===== src/rtl/multicycle_sequencer_if.sv =====
// Shared instruction/data memory port between the multicycle sequencer and memory.
// Handshake: mem_req is raised by the sequencer and held, with iord/memwrite stable, until a
// cycle with mem_ready=1 completes the access; mem_ready seen while mem_req=0 means nothing.
interface multicycle_sequencer_if;
  logic mem_req;
  logic iord;
  logic memwrite;
  logic mem_ready;

  modport master (
    output mem_req,
    output iord,
    output memwrite,
    input  mem_ready
  );

  modport slave (
    input  mem_req,
    input  iord,
    input  memwrite,
    output mem_ready
  );
endinterface


===== src/rtl/multicycle_sequencer.sv =====
// Control FSM for the multicycle LEGv8 core: FETCH/DECODE/EXEC/MEM/WB over one shared memory
// port, with a memory stall watchdog, a sticky fault flag and a retired-instruction counter.
module multicycle_sequencer #(
  parameter int          OPCODESIZE   = 11,
  parameter int          ALUOPSIZE    = 4,
  parameter int          MEM_TIMEOUT  = 255,
  parameter logic [31:0] INSTRET_INIT = 32'd0
) (
  input  logic                  clk,
  input  logic                  rst,
  input  logic                  run,
  input  logic [OPCODESIZE-1:0] opcode,
  input  logic                  alu_zero,
  multicycle_sequencer_if.master mem,
  output logic                  irwrite,
  output logic                  pcwrite,
  output logic                  pcsrc,
  output logic                  alusrc,
  output logic [ALUOPSIZE-1:0]  aluop,
  output logic                  regwrite,
  output logic [1:0]            regsrc,
  output logic                  setflags,
  output logic [31:0]           instret,
  output logic                  fault,
  output logic [2:0]            state_dbg
);

  localparam logic [ALUOPSIZE-1:0] ALU_AND   = ALUOPSIZE'(0);
  localparam logic [ALUOPSIZE-1:0] ALU_ORR   = ALUOPSIZE'(1);
  localparam logic [ALUOPSIZE-1:0] ALU_ADD   = ALUOPSIZE'(2);
  localparam logic [ALUOPSIZE-1:0] ALU_SUB   = ALUOPSIZE'(6);
  localparam logic [ALUOPSIZE-1:0] ALU_PASSB = ALUOPSIZE'(7);

  localparam logic [1:0] REGSRC_ALU = 2'd0;
  localparam logic [1:0] REGSRC_MEM = 2'd1;

  localparam logic [15:0] STALL_LIMIT = 16'(MEM_TIMEOUT - 1);

  typedef enum logic [2:0] {
    FETCH  = 3'd0,
    DECODE = 3'd1,
    EXEC   = 3'd2,
    MEM    = 3'd3,
    WB     = 3'd4,
    FAULT  = 3'd5
  } state_t;

  typedef enum logic [2:0] {
    C_ILL, C_RTYPE, C_ADDI, C_LDUR, C_STUR, C_CBZ, C_B
  } cls_t;

  state_t                 state, state_next;
  cls_t                   cls;
  logic                   is_adds;
  logic [ALUOPSIZE-1:0]   r_aluop;
  logic [15:0]            stall_cnt, stall_next;
  logic                   retire;
  logic [10:0]            op;

  assign op        = opcode[10:0];
  assign state_dbg = state;

  always_comb begin
    cls     = C_ILL;
    is_adds = 1'b0;
    r_aluop = ALU_ADD;
    if (op == 11'h458) begin
      cls = C_RTYPE;
    end else if (op == 11'h658) begin
      cls     = C_RTYPE;
      r_aluop = ALU_SUB;
    end else if (op == 11'h450) begin
      cls     = C_RTYPE;
      r_aluop = ALU_AND;
    end else if (op == 11'h550) begin
      cls     = C_RTYPE;
      r_aluop = ALU_ORR;
    end else if (op == 11'h558) begin
      cls     = C_RTYPE;
      is_adds = 1'b1;
    end else if (op[10:1] == 10'h244) begin
      cls = C_ADDI;
    end else if (op == 11'h7C2) begin
      cls = C_LDUR;
    end else if (op == 11'h7C0) begin
      cls = C_STUR;
    end else if (op[10:3] == 8'b1011_0100) begin
      cls = C_CBZ;
    end else if (op[10:5] == 6'b000101) begin
      cls = C_B;
    end
  end

  always_ff @(posedge clk) begin
    if (rst) begin
      state     <= FETCH;
      stall_cnt <= 16'd0;
      instret   <= INSTRET_INIT;
    end else begin
      state     <= state_next;
      stall_cnt <= stall_next;
      if (retire) instret <= instret + 32'd1;
    end
  end

  // A nonzero stall count in FETCH marks an outstanding fetch, so dropping run cannot
  // withdraw a request that memory has not yet completed.
  always_comb begin
    state_next   = state;
    stall_next   = stall_cnt;
    retire       = 1'b0;
    mem.mem_req  = 1'b0;
    mem.iord     = 1'b0;
    mem.memwrite = 1'b0;
    irwrite      = 1'b0;
    pcwrite      = 1'b0;
    pcsrc        = 1'b0;
    alusrc       = 1'b0;
    aluop        = '0;
    regwrite     = 1'b0;
    regsrc       = REGSRC_ALU;
    setflags     = 1'b0;
    fault        = 1'b0;
    if (!rst) begin
      unique case (state)
        FETCH: begin
          if (run || stall_cnt != 16'd0) begin
            mem.mem_req = 1'b1;
            if (mem.mem_ready) begin
              irwrite    = 1'b1;
              pcwrite    = 1'b1;
              stall_next = 16'd0;
              state_next = DECODE;
            end else if (stall_cnt == STALL_LIMIT) begin
              state_next = FAULT;
            end else begin
              stall_next = stall_cnt + 16'd1;
            end
          end
        end
        DECODE: state_next = (cls == C_ILL) ? FAULT : EXEC;
        EXEC: begin
          unique case (cls)
            C_RTYPE, C_ADDI: begin
              aluop      = r_aluop;
              alusrc     = (cls == C_ADDI);
              state_next = WB;
            end
            C_LDUR, C_STUR: begin
              aluop      = ALU_ADD;
              alusrc     = 1'b1;
              stall_next = 16'd0;
              state_next = MEM;
            end
            C_CBZ: begin
              aluop      = ALU_PASSB;
              pcwrite    = alu_zero;
              pcsrc      = 1'b1;
              retire     = 1'b1;
              stall_next = 16'd0;
              state_next = FETCH;
            end
            C_B: begin
              pcwrite    = 1'b1;
              pcsrc      = 1'b1;
              retire     = 1'b1;
              stall_next = 16'd0;
              state_next = FETCH;
            end
            default: state_next = FAULT;
          endcase
        end
        MEM: begin
          mem.mem_req  = 1'b1;
          mem.iord     = 1'b1;
          mem.memwrite = (cls == C_STUR);
          if (mem.mem_ready) begin
            stall_next = 16'd0;
            if (cls == C_STUR) begin
              retire     = 1'b1;
              state_next = FETCH;
            end else begin
              state_next = WB;
            end
          end else if (stall_cnt == STALL_LIMIT) begin
            state_next = FAULT;
          end else begin
            stall_next = stall_cnt + 16'd1;
          end
        end
        WB: begin
          regwrite   = 1'b1;
          regsrc     = (cls == C_LDUR) ? REGSRC_MEM : REGSRC_ALU;
          setflags   = is_adds;
          retire     = 1'b1;
          stall_next = 16'd0;
          state_next = FETCH;
        end
        FAULT: fault = 1'b1;
        default: state_next = FAULT;
      endcase
    end
  end

endmodule


===== src/flat_wrapper.sv =====
// flat-port wrapper written by rule: the top's interface ports become plain ports
module multicycle_sequencer_flat 
#(
  parameter int          OPCODESIZE   = 11,
  parameter int          ALUOPSIZE    = 4,
  parameter int          MEM_TIMEOUT  = 255,
  parameter logic [31:0] INSTRET_INIT = 32'd0
)
  (clk, rst, run, opcode, alu_zero, irwrite, pcwrite, pcsrc, alusrc, aluop, regwrite, regsrc, setflags, instret, fault, state_dbg, mem_mem_req, mem_iord, mem_memwrite, mem_mem_ready);
  multicycle_sequencer_if mem_i ();
  input  logic clk;
  input  logic rst;
  input  logic run;
  input  logic [OPCODESIZE-1:0] opcode;
  input  logic alu_zero;
  output logic irwrite;
  output logic pcwrite;
  output logic pcsrc;
  output logic alusrc;
  output logic [ALUOPSIZE-1:0] aluop;
  output logic regwrite;
  output logic [1:0] regsrc;
  output logic setflags;
  output logic [31:0] instret;
  output logic fault;
  output logic [2:0] state_dbg;
  output wire logic [$bits(mem_i.mem_req)-1:0] mem_mem_req;
  output wire logic [$bits(mem_i.iord)-1:0] mem_iord;
  output wire logic [$bits(mem_i.memwrite)-1:0] mem_memwrite;
  input wire logic [$bits(mem_i.mem_ready)-1:0] mem_mem_ready;
  assign mem_mem_req = mem_i.mem_req;
  assign mem_iord = mem_i.iord;
  assign mem_memwrite = mem_i.memwrite;
  assign mem_i.mem_ready = mem_mem_ready;
  multicycle_sequencer #(.OPCODESIZE(OPCODESIZE), .ALUOPSIZE(ALUOPSIZE), .MEM_TIMEOUT(MEM_TIMEOUT), .INSTRET_INIT(INSTRET_INIT)) u_core (.clk(clk), .rst(rst), .run(run), .opcode(opcode), .alu_zero(alu_zero), .mem(mem_i), .irwrite(irwrite), .pcwrite(pcwrite), .pcsrc(pcsrc), .alusrc(alusrc), .aluop(aluop), .regwrite(regwrite), .regsrc(regsrc), .setflags(setflags), .instret(instret), .fault(fault), .state_dbg(state_dbg));
endmodule

===== config.mk =====
export PLATFORM = ihp-sg13g2
export DESIGN_NAME = multicycle_sequencer_flat
export DESIGN_NICKNAME = d
export VERILOG_FILES = /design/src/rtl/multicycle_sequencer_if.sv /design/src/rtl/multicycle_sequencer.sv /design/src/flat_wrapper.sv
export SDC_FILE = /design/constraint.sdc
export NUM_CORES = 1
export LEC_CHECK = 0
export ABC_AREA = 1
export ABC_CLOCK_PERIOD_IN_PS = 2029
export BUFFER_PORTS_ARGS = -buffer_cell sg13g2_buf_2
export CORE_AREA = 18 18 120 123
export DETAILED_ROUTE_END_ITERATION = 12
export DIE_AREA = 0 0 138 141
export GPL_ROUTABILITY_DRIVEN = 1
export HOLD_SLACK_MARGIN = 0.03
export PLACE_DENSITY = 0.8
export SETUP_SLACK_MARGIN = 0.02
export SYNTH_ARGS = -nofsm -noshare
export SYNTH_HDL_FRONTEND = slang
export SYNTH_SLANG_ARGS = --single-unit

===== constraint.sdc =====
create_clock -name clk -period 2.03 [get_ports clk]
set_clock_uncertainty 0.05 [all_clocks]
set_input_delay 0.203 -clock clk [delete_from_list [all_inputs] [get_ports clk]]
set_output_delay 0.203 -clock clk [all_outputs]
set_load 0.02 [all_outputs]

==> impl_metrics.tcl, run 1 <==
set metrics [dict create \
    clk_path_buf_depth 2 \
    status "finished clean" \
    htree_num_levels 3 \
    gp_congestion 0.518 \
    ys_seq_elements 51 \
    wl_metal2_microns 5800 \
    fanout_violations 0 \
    start_kind "register" \
    fmaxAchievable_mhz 553 \
    rsz0062_at_grt "no" \
    cts_buffers 9 \
    timing.final.crit_share_pct 89.1 \
    synth_area_per_cell_sq_um 13.3 \
    cts_sinks 51 \
    peakVddDrop_mv 4.70 \
    seqPwrFrac_pct 68.2 \
    p_switching_uw 423 \
    portBuffers 64 \
    vias_per_cell 5.49 \
    hp-class "register to register" \
    fp.dieArea_sq_um 19500 \
    fin_crit_ns 1.81 \
    cpPeakStageDelay_ns 0.23 \
    grt_max_degree 9 \
    chipHeight_microns 141 \
    yosysSeqAreaShare_pct 44.1 \
    reg2regPathDepth 12 \
    grt_pass1_vias 3057 \
    hpwl_microns 8810 \
    wl_metal3_microns 4550 \
    drc_errors 0 \
    grt_usage_pct 7.87 \
    insertion_delay_ns 0.23 \
    tns_ns 0 \
    tightestPinTransition_ns 0.230 \
    sw_frac_of_total_pct 20.5 \
    powerDensity_nw_per_um2 305 \
    postRouteAntennaNets 0 \
    layout-drive-gt1-share_pct 18.3 \
    fin_nets 570 \
    min-delay-start "u_core.instret[8]" \
    wl_metal4_microns 415 \
    syn_inst 425 \
    max_slew_margin_pct 90.8 \
    instances_no_fill 557 \
    ioPinCount 67 \
    diodes 0 \
    finalSetupViolCount 0 \
    min_to "u_core.instret[8]" \
    fillers 568 \
    holdPathStages 2 \
    cp_slowest_cell "dfrbpq_1" \
    r2r_start "u_core.stall_cnt[0]" \
    area_growth_pct 19.7 \
    critical_path_class "register to register" \
    antenna_found_initial 0 \
    critical_path_buf_inv_count 0 \
    placementRows 27 \
    slew_viol_final 0 \
    numPlacedInstances 543 \
    end_kind "register" \
    ctsHoldBuffers 0 \
    wl_microns 10800 \
    wl_per_cell_microns 19.3 \
    r2r_end "u_core.stall_cnt[15]" \
    root_buffer "buf_4" \
    well_tap_count 0 \
    cp_cell_sequence "nand2_1 -> nor2_1 -> nand2_1 -> nor2_2 -> nand3_1 -> nor2_2 -> nand3_1 -> nor2_1 -> nand2_1 -> xnor2_1 -> nand3_1 -> a21oi_1" \
    p_clk_share_pct 18.8 \
    cp_data_arrival_time_ns 1.86 \
    required_ns 2.09 \
    synth_cell_types 35 \
    fp.coreArea_sq_um 10400 \
    start_util_pct 54.5 \
    clkTransAtPathRegs_ns 0.05 \
    power_frac_comb_pct 13.0 \
    power.leakage_nw 248 \
    intPower_mw 1.64 \
    vias 3058 \
    grt-ovfl-total 0 \
    die_w_microns 138 \
    cp_max_fo 5 \
    drtPass1Iterations 4 \
    drtIter0Drc 191 \
    cts_tree "done" \
    rrSetupSlack_ns 0.22 \
    ys_warn_count 1 \
    grt_pass1_wl_microns 17800 \
    critPathTopFamily "simple AND/OR/NAND/NOR gates" \
    drv.max_cap_violation_count 0 \
    finalHoldViolCount 0 \
    synth_area_sq_um 5660 \
]
-- worst max-delay path by stage --
stage / from / end / cells after the start
2_1_floorplan: u_core.state_dbg[1] / u_core.instret[30] / 9
3_3_place_gp: opcode[3] / u_core.instret[16] / 14
3_5_place_dp: opcode[6] / u_core.instret[16] / 15
4_1_cts: u_core.state_dbg[2] / u_core.instret[20] / 15
5_1_grt: u_core.state_dbg[2] / u_core.instret[20] / 15
6_report: u_core.stall_cnt[0] / u_core.stall_cnt[15] / 12
-- final cells by class --
cell class | instances | area, sq um | share of cell area, %
Tie cell | 53 | 385 | 5.67
Clock inverter | 5 | 27.2 | 0.401
Sequential cell | 51 | 2500 | 36.9
Inverter | 70 | 401 | 5.92
Clock buffer | 9 | 131 | 1.93
Multi-Input combinational cell | 293 | 2670 | 39.3
Timing Repair Buffer | 76 | 668 | 9.85
-- cell families after synthesis --
group / count (synthesis) / synth area share, %
AND/OR/NAND/NOR: 236 / 36.8
buffers and inverters: 79 / 8.56
AO/OA/AOI/OAI: 53 / 9.20
flip-flops: 51 / 44.1
XOR/XNOR: 4 / 1.03
other: 2 / 0.256
-- power groups by stage --
stage	clock network [mW]	registers, mW	logic (mW)
floorplan	0	1.43	0.179
global placement	0	1.43	0.258
detailed placement	0	1.43	0.264
CTS	0.403	1.41	0.265
global route	0.442	1.41	0.301
finish	0.388	1.41	0.268
-- routing by layer --
layer	vias up	track usage, %	part of all wire, %
Metal1	1641	-	-
Metal2	1336	21.2	54
Metal3	81	11.3	42
Metal4	0	0.416	3.9
Metal5	-	0	0
-- repair_timing --
item,4_1_cts,5_1_grt
gates resized for setup,0,2
setup endpoints to repair,0,1
setup buffers,0,0
-- cell usage after synthesis (all sizes together) --
| cell | count | area share (%) |
|---|---|---|
| inv | 70 | 7.1 |
| nor2 | 63 | 8.7 |
| nand2 | 60 | 7.9 |
| dfrbpq | 51 | 44 |
| nor3 | 47 | 8.0 |
| a21oi | 36 | 5.9 |
| nand3 | 15 | 2.4 |
| nor2b | 13 | 2.2 |
| nand4 | 11 | 2.1 |
| nor4 | 11 | 2.3 |
| buf | 9 | 1.5 |
| o21ai | 9 | 1.4 |
| nand2b | 7 | 1.3 |
| nand3b | 5 | 1.1 |
| a221oi | 4 | 1.0 |
| a21o | 3 | 0.67 |
| xor2 | 3 | 0.77 |
| and2 | 2 | 0.32 |
| a22oi | 1 | 0.19 |
| and3 | 1 | 0.22 |
| or4 | 1 | 0.26 |
| tiehi | 1 | 0.13 |
| tielo | 1 | 0.13 |
| xnor2 | 1 | 0.26 |
-- registers in the layout (all words and copies together) (netlist names) --
name,cells
u_core.instret,32
u_core.stall_cnt,16
u_core.state_dbg,3
-- stage by stage --
stage                     area [sq um]  hold WS, ns  power [mW]  worst slack (ns)  util, %
after floorplan                   6030        0.235        1.61             0.370        -
after global placement            6620        0.246        1.68             0.279     63.7
after detailed placement          6620        0.247        1.69             0.212     63.7
after CTS                         6770        0.241        2.07             0.222     65.2
after global routing              6780        0.261        2.15            0.0326     65.3
final                             6780        0.259        2.06             0.222     65.3
-- cells in the final DEF (no fill, tap or decap), types with 9 or more instances in the layout --
cell type | synthesis | routed
nor4_1 | 10 | 10
buf_1 | 7 | 12
inv_1 | 65 | 70
dfrbpq_1 | 51 | 49
nor2_2 | 9 | 9
nand2_1 | 57 | 57
nor3_1 | 43 | 43
a21oi_1 | 35 | 35
nor2b_1 | 11 | 11
buf_4 | 0 | 9
nand3_1 | 15 | 15
buf_2 | 1 | 64
tiehi | 1 | 51
nand4_1 | 11 | 11
o21ai_1 | 9 | 9
nor2_1 | 54 | 54
-- worst register-to-register path, stage delays in order (launching register included) --
cell and delay [ns]:
dfrbpq_1 0.23, nand2_1 0.12, nor2_1 0.09, nand2_1 0.14, nor2_2 0.13, nand3_1 0.16, nor2_2 0.13, nand3_1 0.14
nor2_1 0.16, nand2_1 0.09, xnor2_1 0.08, nand3_1 0.09, a21oi_1 0.08
(Power assumes the default switching activity.)
==> inputs of run 2 (changes only) <==
--- a/config.mk
+++ b/config.mk
@@ -5,15 +5,14 @@
 export SDC_FILE = /design/constraint.sdc
 export NUM_CORES = 1
 export LEC_CHECK = 0
-export ABC_AREA = 1
 export ABC_CLOCK_PERIOD_IN_PS = 2029
 export BUFFER_PORTS_ARGS = -buffer_cell sg13g2_buf_2
-export CORE_AREA = 18 18 120 123
+export CORE_AREA = 18 18 126 129
 export DETAILED_ROUTE_END_ITERATION = 12
-export DIE_AREA = 0 0 138 141
+export DIE_AREA = 0 0 144 147
 export GPL_ROUTABILITY_DRIVEN = 1
 export HOLD_SLACK_MARGIN = 0.03
-export PLACE_DENSITY = 0.8
+export PLACE_DENSITY = 0.81
 export SETUP_SLACK_MARGIN = 0.02
 export SYNTH_ARGS = -nofsm -noshare
 export SYNTH_HDL_FRONTEND = slang
==> run 2 against run 1 <==
Against the previous run: fmax is 9.1% higher; area after synthesis increased by 16%; worst hold slack worse by 0.050 ns; core utilization down 1.7 points; critical endpoint is now u_core.instret[7]; count of clock-buffer cells in the layout stayed put; register-to-register slack gained 0.15 ns; sequential power about the same; flip-flop and latch count is the same; via count up 8.7%; die area up 8.8%; wire length up 14%; worst setup slack better by 0.15 ns; highest routed layer unchanged.
==> impl_metrics.tcl, run 2 <==
set metrics [dict create \
    status "finished clean" \
    drtPass1Iterations 4 \
    timing.final.crit_share_pct 81.6 \
    hp-class "primary input to register" \
    fin_ws_ns 0.373 \
    yosys-top-cells-area "dfrbpq_1 38%, mux2_1 8.6%, nor2_1 5.7%, nand4_1 4.5%, nor2b_1 3.9%" \
    cts_tree "done" \
    fanout_violations 0 \
    post-place-ws_ns 0.317 \
    holdPathStages 3 \
    syn_inst 442 \
    yosys.area.top_type "dfrbpq_1" \
    tightestPinTransition_ns 0.323 \
    holdWs_ns 0.209 \
    vias 3323 \
    drtIter0Drc 269 \
    fp.coreArea_sq_um 11800 \
    start_util_pct 55.6 \
    portBuffers 64 \
    yosysSeqAreaShare_pct 38.2 \
    grt_pass1_vias 3282 \
    mostFrequentLayoutCells "65 x buf_2, 51 x nor2_1, 51 x dfrbpq_1, 51 x tiehi, 31 x mux2_1" \
    cts_buffers 9 \
    cp_data_arrival_time_ns 1.73 \
    die_w_microns 144 \
    gp_congestion 0.537 \
    hpwl_microns 9730 \
    postRouteAntennaNets 0 \
    layout-drive-gt1-share_pct 14.5 \
    synth_common_cells "51 x dfrbpq_1, 51 x nor2_1, 31 x mux2_1, 28 x nor2b_1, 27 x nand4_1" \
    final_common_cell "buf_2" \
    finalHoldViolCount 0 \
    drc_errors 0 \
    power.leakage_nw 290 \
    max_slew_margin_pct 87.1 \
    largest-register "u_core.instret" \
    well_tap_count 0 \
    powerDensity_nw_per_um2 277 \
    ys_warn_count 1 \
    drv.max_cap_violation_count 0 \
    cts_sinks 51 \
    ys_seq_elements 51 \
    stdcell_area_sq_um 7490 \
    fillers 669 \
    synth_area_per_cell_sq_um 14.8 \
    rsz0062_at_grt "no" \
    grt_pass1_wl_microns 19900 \
    utilization_pct 63.6 \
    finalSetupViolCount 0 \
    chipHeight_microns 147 \
    ctsHoldBuffers 0 \
    critical_path_class "register to register" \
    reg2regPathDepth 7 \
    fin_crit_ns 1.66 \
    wl_per_cell_microns 21.7 \
    ys.flop_type "dfrbpq_1" \
    clkTransAtPathRegs_ns 0.05 \
    vias_per_cell 5.87 \
    postCtsSetupBuffers 0 \
    slew_viol_final 0 \
    start_kind "register" \
    fmaxAchievable_mhz 604 \
    end_kind "register" \
    ioPinCount 67 \
    instances_no_fill 566 \
    area_growth_pct 14.4 \
    grt-ovfl-total 0 \
    insertion_delay_ns 0.24 \
    fin_nets 579 \
    synth_cell_types 36 \
    largest_reg_flops 32 \
    synth_area_sq_um 6550 \
    cp_max_fo 8 \
    required_ns 2.10 \
    placementRows 29 \
    peakVddDrop_mv 2.98 \
    antenna_found_initial 0 \
    htree_num_levels 3 \
    grt_max_degree 9 \
    power.total_mw 2.07 \
    cts_resized 0 \
    root_buffer "buf_4" \
    clk_path_buf_depth 2 \
    diodes 0 \
    wl_microns 12300 \
    placed_area_sq_um 7340 \
    grt_usage_pct 7.96 \
    synth_top_cell_area_share_pct 38.2 \
    fp.dieArea_sq_um 21200 \
    tns_ns 0 \
    numPlacedInstances 552 \
]
[run 2: cell types whose count changed in the layout (fill, tap and decap cells not counted), moves of 13 or more]
cell | previous run | this run
nand2_1 | 57 | 14
inv_1 | 70 | 25
buf_1 | 12 | 27
nor3_1 | 43 | 14
mux2_1 | 0 | 31
nor2b_1 | 11 | 28
and2_1 | 2 | 21
nand4_1 | 11 | 27
or3_1 | 0 | 13
[run 2: report_power, final]
group | internal [mW] | switching, mW
Sequential | 1.38 | 0.0176
Combinational | 0.0936 | 0.185
Clock | 0.171 | 0.229
Total | 1.64 | 0.432
[run 2: cell families (layout without fill, tap and decap cells)]
| group | count (synthesis) | after routing | synth area share (%) |
|---|---|---|---|
| AOI/OAI and AO/OA | 56 | 56 | 8.45 |
| xor gates and xnor gates | 3 | 3 | 0.665 |
| buffers and inverters | 53 | 126 | 7.29 |
| DFF | 51 | 51 | 38.2 |
| muxes | 31 | 31 | 8.59 |
| other | 2 | 53 | 0.222 |
| and+or+nand+nor | 246 | 246 | 36.6 |
[run 2: worst paths after layout]
path	start	end	slack, ns
setup / recovery	u_core.state_dbg[1]	u_core.instret[7]	0.37
hold / removal	rst	u_core.instret[14]	0.21
setup reg to reg	u_core.state_dbg[1]	u_core.instret[7]	0.37
hold reg to reg	u_core.stall_cnt[15]	u_core.stall_cnt[15]	0.27
[run 2: area by class of cell]
class	count	area [sq um]	share of cell area (%)
sequential	51	2500	33.3
multi-input combinational	336	3560	47.5
timing repair buffer	92	786	10.5
clock inverter	5	27.2	0.363
clock buffer	9	131	1.74
inverter	20	109	1.45
tie	53	385	5.13
[run 2: worst max-delay path: stages (launching register included)]
cell      delay (ns)
dfrbpq_1        0.28
nor2b_1         0.20
nand2_2         0.13
a21oi_2         0.12
or3_1           0.21
buf_1           0.20
nand4_1         0.18
mux2_1          0.17
[run 2: routing by layer]
metal   vias up  wire, microns  track usage (%)
Metal5        -              0                0
Metal2     1487           7220             22.5
Metal4        0            198                0
Metal3       54           4850             10.9
Metal1     1782              -                -
